## config.mk

```make
export PLATFORM = asap7
export DESIGN_NAME = hazard_ctrl_flat
export DESIGN_NICKNAME = d
export VERILOG_FILES = /design/src/rtl/hazard_ctrl_if.sv /design/src/rtl/hazard_ctrl.sv /design/src/flat_wrapper.sv
export SDC_FILE = /design/constraint.sdc
export NUM_CORES = 1
export LEC_CHECK = 0
export ABC_AREA = 1
export BUFFER_PORTS_ARGS = -buffer_cell BUFx4_ASAP7_75t_R
export CORE_MARGIN = 1.5
export CORE_UTILIZATION = 34
export CORNER = TC
export DETAILED_ROUTE_END_ITERATION = 10
export PLACE_DENSITY = 0.66
export SLEW_MARGIN = 10
export SYNTH_ARGS = -nofsm -noshare
export SYNTH_HDL_FRONTEND = slang
export SYNTH_SLANG_ARGS = --single-unit
```

## constraint.sdc

```tcl
# times in ps, capacitances in fF
create_clock -name clk -period 850 [get_ports clk]
set_input_delay 42.5 -clock clk [delete_from_list [all_inputs] [get_ports clk]]
set_output_delay 42.5 -clock clk [all_outputs]
set_load 10 [all_outputs]
```

## src/rtl/hazard_ctrl_if.sv

```systemverilog
`default_nettype none
// ============================================================================
//  Module      : hazard_ctrl_if
//  Description : Bundle between the pipeline datapath and the hazard
//                controller. The pipeline side (master) presents the register
//                index and control fields of the IF/ID, ID/EX, EX/MEM and
//                MEM/WB registers plus the data-memory handshake. The
//                controller side (slave) returns stall/flush controls, the EX
//                forwarding selects, the sticky timeout flag and the
//                saturating hazard counters.
//  Ports       : id_rs1/id_rs2/id_uses_rs1/id_uses_rs2  ID source operands
//                ex_rs1/ex_rs2/ex_rd/ex_mem_read         ID/EX fields
//                ex_redirect                              EX taken branch/jump
//                mem_rd/mem_reg_write, wb_rd/wb_reg_write MEM and WB writers
//                dmem_req/dmem_ready                      data memory handshake
//                stall_*/flush_*                          pipeline register ctl
//                fwd_a_sel/fwd_b_sel                      EX operand muxes
//                mem_timeout_err, stall_cycles, flush_events
//  Revision    : 1.0  initial release
// ============================================================================
interface hazard_ctrl_if #(
    parameter int CNT_W = 16
);
    logic [4:0]       id_rs1;
    logic [4:0]       id_rs2;
    logic             id_uses_rs1;
    logic             id_uses_rs2;
    logic [4:0]       ex_rs1;
    logic [4:0]       ex_rs2;
    logic [4:0]       ex_rd;
    logic             ex_mem_read;
    logic             ex_redirect;
    logic [4:0]       mem_rd;
    logic [4:0]       wb_rd;
    logic             mem_reg_write;
    logic             wb_reg_write;
    logic             dmem_req;
    logic             dmem_ready;

    logic             stall_pc;
    logic             stall_if_id;
    logic             stall_id_ex;
    logic             stall_ex_mem;
    logic             flush_if_id;
    logic             flush_id_ex;
    logic [1:0]       fwd_a_sel;
    logic [1:0]       fwd_b_sel;
    logic             mem_timeout_err;
    logic [CNT_W-1:0] stall_cycles;
    logic [CNT_W-1:0] flush_events;

    modport master (
        output id_rs1, id_rs2, id_uses_rs1, id_uses_rs2,
        output ex_rs1, ex_rs2, ex_rd, ex_mem_read, ex_redirect,
        output mem_rd, wb_rd, mem_reg_write, wb_reg_write,
        output dmem_req, dmem_ready,
        input  stall_pc, stall_if_id, stall_id_ex, stall_ex_mem,
        input  flush_if_id, flush_id_ex, fwd_a_sel, fwd_b_sel,
        input  mem_timeout_err, stall_cycles, flush_events
    );

    modport slave (
        input  id_rs1, id_rs2, id_uses_rs1, id_uses_rs2,
        input  ex_rs1, ex_rs2, ex_rd, ex_mem_read, ex_redirect,
        input  mem_rd, wb_rd, mem_reg_write, wb_reg_write,
        input  dmem_req, dmem_ready,
        output stall_pc, stall_if_id, stall_id_ex, stall_ex_mem,
        output flush_if_id, flush_id_ex, fwd_a_sel, fwd_b_sel,
        output mem_timeout_err, stall_cycles, flush_events
    );
endinterface
`default_nettype wire

```

## src/rtl/hazard_ctrl.sv

```systemverilog
`default_nettype none
// ============================================================================
//  Module      : hazard_ctrl
//  Description : Hazard controller for a 5-stage RISC-V pipeline. Freezes the
//                pipe while data memory is waiting (with a timeout escape),
//                squashes IF/ID and ID/EX on EX redirects, inserts a single
//                bubble on load-use, selects EX operand forwarding and keeps
//                saturating stall/flush counters.
//  Ports       : clk  core clock
//                rst  synchronous reset, active-low
//                bus  hazard_ctrl_if.slave (pipeline fields in, controls out)
//  Revision    : 1.0  initial release
// ============================================================================
module hazard_ctrl #(
    parameter int MEM_TIMEOUT = 64,
    parameter int CNT_W       = 16
) (
    input  wire logic       clk,
    input  wire logic       rst,
    hazard_ctrl_if.slave    bus
);

    localparam int                c_WAIT_W    = $clog2(MEM_TIMEOUT);
    localparam logic [c_WAIT_W-1:0] c_WAIT_LAST = c_WAIT_W'(MEM_TIMEOUT - 1);

    typedef enum logic [1:0] {
        ST_RUN       = 2'd0,
        ST_LU_BUBBLE = 2'd1,
        ST_MEM_WAIT  = 2'd2
    } state_t;

    state_t              r_state_q,        w_state_d;
    logic [c_WAIT_W-1:0] r_wait_cnt_q,     w_wait_cnt_d;
    logic                r_release_q,      w_release_d;
    logic                r_err_q,          w_err_d;
    logic [CNT_W-1:0]    r_stall_cycles_q, w_stall_cycles_d;
    logic [CNT_W-1:0]    r_flush_events_q, w_flush_events_d;

    logic w_mem_wait;
    logic w_timeout;
    logic w_redirect;
    logic w_load_use;
    logic w_stall_pc;

    always_comb begin
        // r_release_q gives the one free cycle after a timeout, even when
        // the memory is still not ready.
        w_mem_wait = !r_release_q && !bus.dmem_ready &&
                     (bus.dmem_req || (r_state_q == ST_MEM_WAIT));
        // The cycle that would make the wait count reach MEM_TIMEOUT.
        w_timeout  = w_mem_wait && (r_wait_cnt_q == c_WAIT_LAST);
        // A redirect during a wait is frozen in EX and serviced on exit.
        w_redirect = !w_mem_wait && bus.ex_redirect;
        // Squashed ID instruction needs no bubble; LU_BUBBLE already holds one.
        w_load_use = !w_mem_wait && !bus.ex_redirect &&
                     (r_state_q != ST_LU_BUBBLE) &&
                     bus.ex_mem_read && (bus.ex_rd != 5'd0) &&
                     ((bus.id_uses_rs1 && (bus.id_rs1 == bus.ex_rd)) ||
                      (bus.id_uses_rs2 && (bus.id_rs2 == bus.ex_rd)));

        w_stall_pc       = w_mem_wait || w_load_use;
        bus.stall_pc     = w_stall_pc;
        bus.stall_if_id  = w_mem_wait || w_load_use;
        bus.stall_id_ex  = w_mem_wait;
        bus.stall_ex_mem = w_mem_wait;
        bus.flush_if_id  = w_redirect;
        bus.flush_id_ex  = w_redirect || w_load_use;

        // MEM result is younger than WB, so it wins; x0 is never forwarded.
        bus.fwd_a_sel = 2'b00;
        if (bus.mem_reg_write && (bus.mem_rd != 5'd0) && (bus.mem_rd == bus.ex_rs1))
            bus.fwd_a_sel = 2'b01;
        else if (bus.wb_reg_write && (bus.wb_rd != 5'd0) && (bus.wb_rd == bus.ex_rs1))
            bus.fwd_a_sel = 2'b10;

        bus.fwd_b_sel = 2'b00;
        if (bus.mem_reg_write && (bus.mem_rd != 5'd0) && (bus.mem_rd == bus.ex_rs2))
            bus.fwd_b_sel = 2'b01;
        else if (bus.wb_reg_write && (bus.wb_rd != 5'd0) && (bus.wb_rd == bus.ex_rs2))
            bus.fwd_b_sel = 2'b10;

        bus.mem_timeout_err = r_err_q;
        bus.stall_cycles    = r_stall_cycles_q;
        bus.flush_events    = r_flush_events_q;
    end

    always_comb begin
        w_state_d        = ST_RUN;
        w_wait_cnt_d     = '0;
        w_release_d      = 1'b0;
        w_err_d          = r_err_q;
        w_stall_cycles_d = r_stall_cycles_q;
        w_flush_events_d = r_flush_events_q;

        if (w_mem_wait) begin
            if (w_timeout) begin
                w_state_d   = ST_RUN;
                w_release_d = 1'b1;
                w_err_d     = 1'b1;
            end else begin
                w_state_d    = ST_MEM_WAIT;
                w_wait_cnt_d = r_wait_cnt_q + c_WAIT_W'(1);
            end
        end else if (w_load_use) begin
            w_state_d = ST_LU_BUBBLE;
        end

        if (w_stall_pc && (r_stall_cycles_q != '1))
            w_stall_cycles_d = r_stall_cycles_q + CNT_W'(1);
        if (w_redirect && (r_flush_events_q != '1))
            w_flush_events_d = r_flush_events_q + CNT_W'(1);
    end

    always_ff @(posedge clk) begin
        if (!rst) begin
            r_state_q        <= ST_RUN;
            r_wait_cnt_q     <= '0;
            r_release_q      <= 1'b0;
            r_err_q          <= 1'b0;
            r_stall_cycles_q <= '0;
            r_flush_events_q <= '0;
        end else begin
            r_state_q        <= w_state_d;
            r_wait_cnt_q     <= w_wait_cnt_d;
            r_release_q      <= w_release_d;
            r_err_q          <= w_err_d;
            r_stall_cycles_q <= w_stall_cycles_d;
            r_flush_events_q <= w_flush_events_d;
        end
    end

endmodule
`default_nettype wire

```

## src/flat_wrapper.sv

```systemverilog
// flat-port wrapper written by rule: the top's interface ports become plain ports
module hazard_ctrl_flat 
#(
    parameter int MEM_TIMEOUT = 64,
    parameter int CNT_W       = 16
)
  (clk, rst, bus_id_rs1, bus_id_rs2, bus_id_uses_rs1, bus_id_uses_rs2, bus_ex_rs1, bus_ex_rs2, bus_ex_rd, bus_ex_mem_read, bus_ex_redirect, bus_mem_rd, bus_wb_rd, bus_mem_reg_write, bus_wb_reg_write, bus_dmem_req, bus_dmem_ready, bus_stall_pc, bus_stall_if_id, bus_stall_id_ex, bus_stall_ex_mem, bus_flush_if_id, bus_flush_id_ex, bus_fwd_a_sel, bus_fwd_b_sel, bus_mem_timeout_err, bus_stall_cycles, bus_flush_events);
  hazard_ctrl_if #(.CNT_W(CNT_W)) bus_i ();
  input  wire logic clk;
  input  wire logic rst;
  input wire logic [$bits(bus_i.id_rs1)-1:0] bus_id_rs1;
  input wire logic [$bits(bus_i.id_rs2)-1:0] bus_id_rs2;
  input wire logic [$bits(bus_i.id_uses_rs1)-1:0] bus_id_uses_rs1;
  input wire logic [$bits(bus_i.id_uses_rs2)-1:0] bus_id_uses_rs2;
  input wire logic [$bits(bus_i.ex_rs1)-1:0] bus_ex_rs1;
  input wire logic [$bits(bus_i.ex_rs2)-1:0] bus_ex_rs2;
  input wire logic [$bits(bus_i.ex_rd)-1:0] bus_ex_rd;
  input wire logic [$bits(bus_i.ex_mem_read)-1:0] bus_ex_mem_read;
  input wire logic [$bits(bus_i.ex_redirect)-1:0] bus_ex_redirect;
  input wire logic [$bits(bus_i.mem_rd)-1:0] bus_mem_rd;
  input wire logic [$bits(bus_i.wb_rd)-1:0] bus_wb_rd;
  input wire logic [$bits(bus_i.mem_reg_write)-1:0] bus_mem_reg_write;
  input wire logic [$bits(bus_i.wb_reg_write)-1:0] bus_wb_reg_write;
  input wire logic [$bits(bus_i.dmem_req)-1:0] bus_dmem_req;
  input wire logic [$bits(bus_i.dmem_ready)-1:0] bus_dmem_ready;
  output wire logic [$bits(bus_i.stall_pc)-1:0] bus_stall_pc;
  output wire logic [$bits(bus_i.stall_if_id)-1:0] bus_stall_if_id;
  output wire logic [$bits(bus_i.stall_id_ex)-1:0] bus_stall_id_ex;
  output wire logic [$bits(bus_i.stall_ex_mem)-1:0] bus_stall_ex_mem;
  output wire logic [$bits(bus_i.flush_if_id)-1:0] bus_flush_if_id;
  output wire logic [$bits(bus_i.flush_id_ex)-1:0] bus_flush_id_ex;
  output wire logic [$bits(bus_i.fwd_a_sel)-1:0] bus_fwd_a_sel;
  output wire logic [$bits(bus_i.fwd_b_sel)-1:0] bus_fwd_b_sel;
  output wire logic [$bits(bus_i.mem_timeout_err)-1:0] bus_mem_timeout_err;
  output wire logic [$bits(bus_i.stall_cycles)-1:0] bus_stall_cycles;
  output wire logic [$bits(bus_i.flush_events)-1:0] bus_flush_events;
  assign bus_i.id_rs1 = bus_id_rs1;
  assign bus_i.id_rs2 = bus_id_rs2;
  assign bus_i.id_uses_rs1 = bus_id_uses_rs1;
  assign bus_i.id_uses_rs2 = bus_id_uses_rs2;
  assign bus_i.ex_rs1 = bus_ex_rs1;
  assign bus_i.ex_rs2 = bus_ex_rs2;
  assign bus_i.ex_rd = bus_ex_rd;
  assign bus_i.ex_mem_read = bus_ex_mem_read;
  assign bus_i.ex_redirect = bus_ex_redirect;
  assign bus_i.mem_rd = bus_mem_rd;
  assign bus_i.wb_rd = bus_wb_rd;
  assign bus_i.mem_reg_write = bus_mem_reg_write;
  assign bus_i.wb_reg_write = bus_wb_reg_write;
  assign bus_i.dmem_req = bus_dmem_req;
  assign bus_i.dmem_ready = bus_dmem_ready;
  assign bus_stall_pc = bus_i.stall_pc;
  assign bus_stall_if_id = bus_i.stall_if_id;
  assign bus_stall_id_ex = bus_i.stall_id_ex;
  assign bus_stall_ex_mem = bus_i.stall_ex_mem;
  assign bus_flush_if_id = bus_i.flush_if_id;
  assign bus_flush_id_ex = bus_i.flush_id_ex;
  assign bus_fwd_a_sel = bus_i.fwd_a_sel;
  assign bus_fwd_b_sel = bus_i.fwd_b_sel;
  assign bus_mem_timeout_err = bus_i.mem_timeout_err;
  assign bus_stall_cycles = bus_i.stall_cycles;
  assign bus_flush_events = bus_i.flush_events;
  hazard_ctrl #(.MEM_TIMEOUT(MEM_TIMEOUT), .CNT_W(CNT_W)) u_core (.clk(clk), .rst(rst), .bus(bus_i));
endmodule
```

==> impl_metrics.env, run 1 <==
export IMPL_final_cells=506
export IMPL_max_freq_mhz=2340
export IMPL_cts_hold_buf=0
export IMPL_nFillCells=610
export IMPL_crit_start="u_core.r_state_q[1]"
export IMPL_clk_pin_slew_ps=29
export IMPL_ys_seq_area_share_pct=28.9
export IMPL_finalHoldViolCount=0
export IMPL_yosys_area_top_type="DFFHQNx1"
export IMPL_syn_area_per_cell_um2=0.125
export IMPL_ys_ff_latch=42
export IMPL_num_nets_final=470
export IMPL_vias=2911
export IMPL_htreeDepth=2
export IMPL_hold_start="rst"
export IMPL_startpoint_type="flop"
export IMPL_insertion_delay_ps=58
export IMPL_antenna_left=0
export IMPL_post_route_period_util_pct=50.2
export IMPL_wirelength_um=845
export IMPL_yosys_area_top_type_share_pct=28.9
export IMPL_die_area_um2=201
export IMPL_hold_class="in -> reg"
export IMPL_start_util_pct=35.3
export IMPL_synthDistinctLibCells=32
export IMPL_p_int_mw=0.108
export IMPL_final_cell_mix="BUFx4 (92), INVx1 (44), DFFHQNx1 (42), NAND2x1 (41), NOR2x1 (33)"
export IMPL_switching_power_mw=0.0379
export IMPL_cp_required_ps=808
export IMPL_dp_cells=498
export IMPL_setup_viol=0
export IMPL_cts_max_path_buffers=2
export IMPL_dpl_hpwl_um=707
export IMPL_vdd_drop_max_mv=1.43
export IMPL_synthTopCellsByArea="DFFHQNx1 (29%), XOR2x2 (10%), AOI21x1 (8.8%), NAND2x1 (8.5%), NOR2x1 (6.8%)"
export IMPL_fin_skew_ps=4.24
export IMPL_syn2layout_area_growth_pct=28.7
export IMPL_rrSetupSlack_ps=486
export IMPL_synthCells=340
export IMPL_crit_arrival_ps=384
export IMPL_cts_tree="built"
export IMPL_grtUsageTotal_pct=5.24
export IMPL_postCtsSetupRepairBufs=0
export IMPL_cts_buffers=5
export IMPL_setup_tns_ps=0
export IMPL_path_class="reg -> out"
export IMPL_max_stage_delay_ps=87
export IMPL_worst_pin_slew_ps=184
export IMPL_drc_errors=0
export IMPL_power_mw=0.146
export IMPL_grt_max_degree=24
export IMPL_clock_sinks=42
export IMPL_p_per_area_mw_per_mm2=2670
export IMPL_rsz0062_at_grt="no"
export IMPL_ys_warn_count=1
export IMPL_die_w_um=14.2
export IMPL_insertedDiodeCount=0
export IMPL_overflow=0
export IMPL_syn_num_nets=385
export IMPL_initialDrtViolationCount=35
export IMPL_cp_cell_sequence="INVx1 > AO21x2 > NAND3x2 > NAND2x1 > NOR2x1 > AOI21x1 > INVx1 > BUFx4"
export IMPL_drv_slew=0
export IMPL_core_um2=120
export IMPL_firstDrtPassIters=3
export IMPL_drive_above_1_share_pct=41.3
export IMPL_crit_top_cell="INVx1"
export IMPL_port_buffers=87
export IMPL_via_per_inst=5.75
export IMPL_fin_crit_ps=427
export IMPL_power_leakage_nw=51.0
export IMPL_clkPwrFrac_pct=39.3
export IMPL_syn_cell_area_um2=42.4
export IMPL_layout_cells_most_common="BUFx4"
export IMPL_gp_congestion=0.494
export IMPL_crit_slowest_cell="AOI21x1"
export IMPL_wl_per_cell_um=1.67
export IMPL_cp_max_fo=17
export IMPL_swShare_pct=26.0
export IMPL_grt_pass1_vias=2904
export IMPL_relSlewSlack_pct=42.4
export IMPL_num_rows=40
export IMPL_endpoint_kind="primary output"
export IMPL_io_pins=88
export IMPL_pwr_share_seq_pct=40.8
export IMPL_grt_pass1_wl_mm=1.36
export IMPL_cap_violations=0
export IMPL_r2r_start="u_core.r_state_q[1]"
export IMPL_cts_repair_resized=0
export IMPL_status="completed"
export IMPL_die_h_um=14.2
export IMPL_cp_top_family="compound AO/OA/AOI/OAI gates"
export IMPL_crit_buf_inv=3
export IMPL_comb_power_share_pct=20.0
export IMPL_clk_root_buffer_cell="BUFx4"
## path summary, 6_finish.rpt
path / depth (start not counted) / to
worst max-delay path: 8 / bus_stall_pc
worst min-delay path: 3 / u_core.bus.flush_events[10]
worst max register to register: 9 / u_core.bus.stall_cycles[5]
worst min register to register: 1 / u_core.bus.flush_events[11]
## Yosys cell counts (all sizes together)
cell,number
NOR2,35
AND4,3
DFFHQN,42
NAND2,43
OR4,3
AOI21,32
AOI211,4
OA211,1
OR3,3
XOR2,27
AND2,11
OAI21,23
OR5,1
XNOR2,11
OR2,3
OA21,7
NOR3,3
INV,54
AO21,7
NAND3,4
AND3,13
BUF,10
## cell families (layout without fill, tap and decap cells)
kind of cell,count (synthesis),count (layout),share of synthesized area [%]
AO/OA/AOI/OAI,74,74,20.2
flip-flops,42,42,28.9
XOR/XNOR,38,38,14.4
AND/OR/NAND/NOR,122,122,28.6
buffers and inverters,64,150,7.91
## registers in the layout (all words and copies together) (netlist names)
signal                      count
u_core.bus.mem_timeout_err      1
u_core.r_wait_cnt_q             6
u_core.bus.flush_events        16
u_core.r_state_q                2
u_core.bus.stall_cycles        16
u_core.r_release_q              1
## cell type report
cell class | instances | area [um^2] | share of cell area [%]
tap | 80 | 2.33 | 4.28
inverter | 54 | 2.51 | 4.60
clock inverter | 1 | 0.321 | 0.588
multi-input combinational | 234 | 26.8 | 49.1
sequential | 42 | 12.2 | 22.4
timing repair buffer | 88 | 8.97 | 16.4
clock buffer | 7 | 1.39 | 2.54
## power by group through the flow
| stage | registers (mW) | clock network, mW | logic [mW] |
|---|---|---|---|
| floorplan | 0.0619 | 0 | 0.0198 |
| global placement | 0.0619 | 0 | 0.0292 |
| detailed placement | 0.0619 | 0 | 0.0293 |
| CTS | 0.0594 | 0.0583 | 0.0294 |
| global route | 0.0594 | 0.0599 | 0.0303 |
| finish | 0.0594 | 0.0572 | 0.0291 |
## metal layers
metal	global-route usage [%]	up-vias	routed length, um
M7	0	-	0
M6	0	0	0
M5	2.72	0	69
M4	1.20	65	51
M3	10.3	125	401
M2	11.4	1482	323
M1	-	1239	-
## worst reg2reg max path: cells and delay by family (launching register included)
kind,cells,stage delay [ps]
and+or+nand+nor,5,169
DFF,1,52
buffers and inverters,1,13
AOI/OAI and AO/OA,3,126
## stage by stage
| stage | util (%) | hold slack [ps] | setup slack (ps) | cell area, um^2 |
|---|---|---|---|---|
| 4_1_cts | 45.4 | 18.9 | 420 | 54.6 |
| 3_5_place_dp | 44.0 | 53.7 | 473 | 52.9 |
| 2_1_floorplan | - | 49.9 | 493 | 42.4 |
| 5_1_grt | 45.4 | 18.9 | 407 | 54.6 |
| 6_report | 45.4 | 19.6 | 423 | 54.6 |
| 3_3_place_gp | 44.0 | 53.2 | 476 | 52.9 |
No activity file was read; power rests on OpenSTA's default activity.
==> run 2: changes to the inputs <==
--- a/config.mk
+++ b/config.mk
@@ -11,7 +11,7 @@
 export CORE_UTILIZATION = 34
 export CORNER = TC
 export DETAILED_ROUTE_END_ITERATION = 10
-export PLACE_DENSITY = 0.66
+export PLACE_DENSITY = 0.68
 export SLEW_MARGIN = 10
 export SYNTH_ARGS = -nofsm -noshare
 export SYNTH_HDL_FRONTEND = slang
==> constraint.sdc (replaced) <==
# times in ps, capacitances in fF
create_clock -name clk -period 370 [get_ports clk]
set_input_delay 18.5 -clock clk [delete_from_list [all_inputs] [get_ports clk]]
set_output_delay 18.5 -clock clk [all_outputs]
set_load 10 [all_outputs]
==> run 2 against run 1 <==
Via count up 2.3%. Non-clock buffer count grew 6. Clock skew is 0.46 ps lower. Critical path type is now reg -> reg.
==> impl_metrics.env, run 2 (synthesized netlist as in run 1, its figures left out) <==
export IMPL_status="completed"
export IMPL_cp_max_fo=13
export IMPL_cp_cell_sequence="INVx1 > AO21x2 > NAND3x2 > NAND2x1 > AOI21x1 > NAND2x1 > OR2x2 > AOI21x1"
export IMPL_r2r_start="u_core.r_state_q[1]"
export IMPL_finalHoldViolCount=0
export IMPL_hold_depth=4
export IMPL_worst_pin_slew_ps=127
export IMPL_crit_buf_inv=1
export IMPL_syn2layout_area_growth_pct=27.6
export IMPL_relSlewSlack_pct=60.2
export IMPL_grt_max_degree=17
export IMPL_die_w_um=14.2
export IMPL_crit_slowest_cell="AOI21x1"
export IMPL_die_h_um=14.2
export IMPL_post_route_period_util_pct=85.6
export IMPL_crit_start="u_core.r_state_q[1]"
export IMPL_vias=2979
export IMPL_endpoint_kind="flop"
export IMPL_drc_errors=0
export IMPL_die_area_um2=201
export IMPL_nFillCells=624
export IMPL_cts_max_path_buffers=2
export IMPL_grtUsageTotal_pct=5.28
export IMPL_clk_root_buffer_cell="BUFx4"
export IMPL_final_cell_mix="BUFx4 (92), INVx1 (44), DFFHQNx1 (42), NAND2x1 (41), NOR2x1 (33)"
export IMPL_cts_buffers=5
export IMPL_cts_tree="built"
export IMPL_worstSetupPathDepth=8
export IMPL_port_buffers=87
export IMPL_cp_required_ps=416
export IMPL_core_um2=120
export IMPL_layout_cells_most_common="BUFx4"
export IMPL_start_util_pct=35.3
export IMPL_route_m4_wl_um=87
export IMPL_cap_violations=0
export IMPL_cp_top_family="simple AND/OR/NAND/NOR gates"
export IMPL_startpoint_type="flop"
export IMPL_htreeDepth=2
export IMPL_worstReg2RegEnd="u_core.bus.flush_events[13]"
export IMPL_drt_m2_wl_um=358
export IMPL_wl_per_cell_um=1.67
export IMPL_highest_layer="M5"
export IMPL_hold_class="in -> reg"
export IMPL_antenna_left=0
export IMPL_drv_slew=0
export IMPL_rsz0062_at_grt="no"
export IMPL_setup_viol=0
export IMPL_firstDrtPassIters=4
export IMPL_crit_arrival_ps=363
export IMPL_initialDrtViolationCount=26
export IMPL_fin_crit_ps=317
export IMPL_setup_tns_ps=0
export IMPL_drive_above_1_share_pct=42.1
export IMPL_wirelength_um=857
export IMPL_endpoint="u_core.bus.flush_events[13]"
export IMPL_num_rows=40
export IMPL_overflow=0
export IMPL_grt_pass1_vias=2874
export IMPL_max_freq_mhz=3160
export IMPL_clk_pin_slew_ps=27
export IMPL_via_per_inst=5.82
export IMPL_insertion_delay_ps=58
export IMPL_power_leakage_nw=50.4
export IMPL_rr_worst_depth=8
export IMPL_insertedDiodeCount=0
export IMPL_rrSetupSlack_ps=53
export IMPL_dpl_hpwl_um=714
export IMPL_p_per_area_mw_per_mm2=5220
export IMPL_clock_sinks=42
export IMPL_gp_congestion=0.533
export IMPL_grt_pass1_wl_mm=1.37
export IMPL_path_class="reg -> reg"
export IMPL_m3WireLength_um=377
export IMPL_num_nets_final=476
export IMPL_fin_skew_ps=3.78
export IMPL_dp_cells=501
export IMPL_max_stage_delay_ps=67
export IMPL_vdd_drop_max_mv=2.25
export IMPL_final_cells=512
export IMPL_cts_repair_resized=0
export IMPL_io_pins=88
run 2: cell count changes in the layout (fill, tap and decap cells not counted), sizes merged:
cell,change
CKINVDC,-1
INV,+3
BUF,+4
run 2: metal layers:
layer,up-vias,global-route usage [%]
M7,-,0
M2,1534,11.7
M5,0,1.58
M3,154,9.89
M6,0,0
M4,41,2.70
M1,1250,-
run 2: timing repair:
action / CTS / global route
endpoints found under the setup margin: 0 / 2
setup buffers: 0 / 2
hold buffers: 1 / 0
hold endpoints to repair: 8 / 0
run 2: final cells by class:
class	instances	area (um^2)	area share, %
clock buffers	5	0.510	0.943
clock inverters	3	0.248	0.458
well taps	80	2.33	4.31
multi-input cells	234	26.8	49.5
flip-flops and latches	42	12.2	22.6
repair buffers	94	9.48	17.5
inverters	54	2.51	4.63
run 2: where the power goes:
part	internal [mW]	switching (mW)	leakage (nW)
Sequential	0.135	0.00141	9.21
Clock	0.0286	0.0493	0.878
Combinational	0.0335	0.0345	40.3
Total	0.197	0.0852	50.4
run 2: how the worst min path moves through the flow:
stage                                            from                     endpoint  slack, ps
after floorplan                                   rst   u_core.bus.flush_events[5]         26
after global placement    u_core.bus.flush_events[11]  u_core.bus.flush_events[11]         55
after detailed placement  u_core.bus.flush_events[11]  u_core.bus.flush_events[11]         54
after CTS                                         rst  u_core.bus.flush_events[10]         12
after global routing                              rst  u_core.bus.flush_events[10]         12
final                                             rst  u_core.bus.flush_events[10]         14
run 2: metrics by stage:
stage | util, % | hold WS [ps] | instance area (um^2) | power [mW] | worst slack [ps]
global placement | 44.2 | 54.7 | 53.1 | 0.209 | 62.7
global route | 45.0 | 12.3 | 54.1 | 0.291 | 39.1
detailed placement | 44.2 | 54.3 | 53.1 | 0.210 | 54.3
CTS | 44.9 | 12.3 | 53.9 | 0.285 | 10.4
finish | 45.0 | 13.7 | 54.1 | 0.282 | 53.5
floorplan | - | 25.9 | 42.4 | 0.188 | 37.4
run 2: worst register-to-register path: stages, from the launching register on:
cell      delay (ps)
DFFHQNx1          54
INVx1             11
AO21x2            30
NAND3x2           23
NAND2x1           24
AOI21x1           67
NAND2x1           47
OR2x2             37
AOI21x1           11
==> run 3: changes to the inputs <==
--- a/config.mk
+++ b/config.mk
@@ -7,12 +7,15 @@
 export LEC_CHECK = 0
 export ABC_AREA = 1
 export BUFFER_PORTS_ARGS = -buffer_cell BUFx4_ASAP7_75t_R
+export CELL_PAD_IN_SITES_DETAIL_PLACEMENT = 1
+export CELL_PAD_IN_SITES_GLOBAL_PLACEMENT = 1
 export CORE_MARGIN = 1.5
 export CORE_UTILIZATION = 34
 export CORNER = TC
 export DETAILED_ROUTE_END_ITERATION = 10
-export PLACE_DENSITY = 0.68
-export SLEW_MARGIN = 10
+export PLACE_DENSITY = 0.81
+export REMOVE_ABC_BUFFERS = 1
+export SLEW_MARGIN = 25
 export SYNTH_ARGS = -nofsm -noshare
 export SYNTH_HDL_FRONTEND = slang
 export SYNTH_SLANG_ARGS = --single-unit
==> run 3 against run 2 <==
Total power grew 6.2%. Highest routed layer unchanged. Sequential cell count unchanged. Count of clock-buffer cells in the layout rose by 2. Via count is essentially flat. Non-clock buffer count shrank 1. Clock power rose by 23%. Combinational power about the same. Sequential share of layout area fell by 0.061 points. Critical path type is now reg -> out. Largest power group unchanged. Sequential power hardly changed. Clock skew grew 0.19 ps. Final cell count fell by 0.20%. Cell area up 0.27%.
==> impl_metrics.env, run 3 (synthesized netlist as in run 1, its figures left out) <==
export IMPL_power_leakage_nw=50.7
export IMPL_drv_slew=0
export IMPL_layout_cells_most_common="BUFx4"
export IMPL_p_per_area_mw_per_mm2=5520
export IMPL_fin_crit_ps=312
export IMPL_swShare_pct=27.8
export IMPL_initialDrtViolationCount=29
export IMPL_grt_pass1_wl_mm=1.49
export IMPL_firstDrtPassIters=2
export IMPL_m3WireLength_um=453
export IMPL_clk_root_buffer_cell="BUFx4"
export IMPL_worst_pin_slew_ps=112
export IMPL_via_per_inst=5.83
export IMPL_crit_arrival_ps=293
export IMPL_endpoint_kind="primary output"
export IMPL_gp_congestion=0.519
export IMPL_clock_sinks=42
export IMPL_cts_max_path_buffers=2
export IMPL_clk_pin_slew_ps=25
export IMPL_hold_ws_ps=15.2
export IMPL_overflow=0
export IMPL_postCtsSetupRepairBufs=0
export IMPL_die_w_um=14.2
export IMPL_cts_tree="built"
export IMPL_final_cell_mix="BUFx4 (92), INVx1 (44), DFFHQNx1 (42), NAND2x1 (41), NOR2x1 (33)"
export IMPL_die_h_um=14.2
export IMPL_wirelength_um=911
export IMPL_status="completed"
export IMPL_port_buffers=87
export IMPL_cap_violations=0
export IMPL_hold_depth=4
export IMPL_num_nets_final=475
export IMPL_insertion_delay_ps=58
export IMPL_cp_max_fo=5
export IMPL_insertedDiodeCount=0
export IMPL_drc_errors=0
export IMPL_cts_buffers=5
export IMPL_fin_skew_ps=3.97
export IMPL_htreeDepth=2
export IMPL_pwr_share_seq_pct=45.5
export IMPL_vdd_drop_max_mv=2.84
export IMPL_post_route_period_util_pct=84.2
export IMPL_dpl_hpwl_um=772
export IMPL_start_util_pct=35.3
export IMPL_rr_worst_depth=8
export IMPL_grtUsageTotal_pct=5.76
export IMPL_drt_m2_wl_um=339
export IMPL_vias=2980
export IMPL_max_freq_mhz=3210
export IMPL_rsz0062_at_grt="no"
export IMPL_drive_above_1_share_pct=42.0
export IMPL_hold_class="in -> reg"
export IMPL_syn2layout_area_growth_pct=28.0
export IMPL_clkPwrFrac_pct=31.8
export IMPL_p_int_mw=0.216
export IMPL_startpoint_type="flop"
export IMPL_switching_power_mw=0.0833
export IMPL_grt_pass1_vias=3104
export IMPL_num_rows=40
export IMPL_finalHoldViolCount=0
export IMPL_cp_required_ps=352
export IMPL_comb_power_share_pct=22.7
export IMPL_path_class="reg -> out"
export IMPL_route_m4_wl_um=70
export IMPL_die_area_um2=201
export IMPL_wl_per_cell_um=1.78
export IMPL_core_um2=120
export IMPL_setup_viol=0
export IMPL_nFillCells=784
export IMPL_grt_max_degree=23
export IMPL_antenna_left=0
export IMPL_io_pins=88
export IMPL_relSlewSlack_pct=65.0
export IMPL_final_core_util_pct=45.2
[run 3: changes by cell type in the layout (fill, tap and decap cells not counted)]
cell | previous run | this run
INVx5 | 1 | 0
INVx3 | 2 | 1
BUFx3 | 6 | 5
BUFx10 | 0 | 2
[run 3: repair_timing]
action,in CTS,in global routing
endpoints found under the hold margin,6,0
resized for setup,0,0
hold buffers,1,0
[run 3: per-stage QoR]
stage	power, mW	instance area, um^2	setup WS [ps]	std cells	setup TNS [ps]
2_1_floorplan	0.185	41.6	-62.6	330	-109
3_3_place_gp	0.210	53.2	70.3	502	0
3_5_place_dp	0.211	53.2	63.4	502	0
4_1_cts	0.302	54.3	55.5	511	0
5_1_grt	0.308	54.3	39.5	511	0
6_report	0.300	54.3	58.4	511	0
[run 3: final timing paths]
path                               startpoint  slack [ps]                           to
setup / recovery          u_core.r_state_q[1]          58              bus_stall_if_id
hold / removal                            rst          15  u_core.bus.flush_events[12]
setup reg to reg   u_core.bus.flush_events[0]          68  u_core.bus.flush_events[13]
hold reg to reg   u_core.bus.flush_events[11]          54  u_core.bus.flush_events[11]
[run 3: critical path, cell delays in order, from the launching register on]
cell and delay [ps]:
DFFHQNx1 53, INVx1 11, AO21x2 30, NAND3x2 22, NAND2x1 14, NOR2x1 18
AOI21x1 22, INVx1 23, BUFx4 41
[run 3: layer usage]
metal  GRT usage (%)  share of wire, %  vias up
M1                 -                 -     1248
M2              11.5                37     1562
M3              12.2                50      121
M4              2.20               7.7       49
M5              2.09               5.3        0
M6                 0                 0        0
M7                 0                 0        -
[run 3: cell type report]
class	instances	area, um^2	area share, %
Clock buffer	7	0.919	1.69
Clock inverter	1	0.0729	0.134
Inverter	54	2.51	4.62
Multi-Input combinational cell	234	26.8	49.4
Sequential cell	42	12.2	22.6
Tap cell	80	2.33	4.30
Timing Repair Buffer	93	9.39	17.3
[run 3: power groups by stage]
stage                     clock network, mW  registers [mW]  logic, mW
after global routing                  0.100           0.136     0.0708
after floorplan                           0           0.142     0.0427
final                                0.0954           0.136     0.0679
after CTS                            0.0966           0.136     0.0686
after global placement                    0           0.142     0.0676
after detailed placement                  0           0.142     0.0683
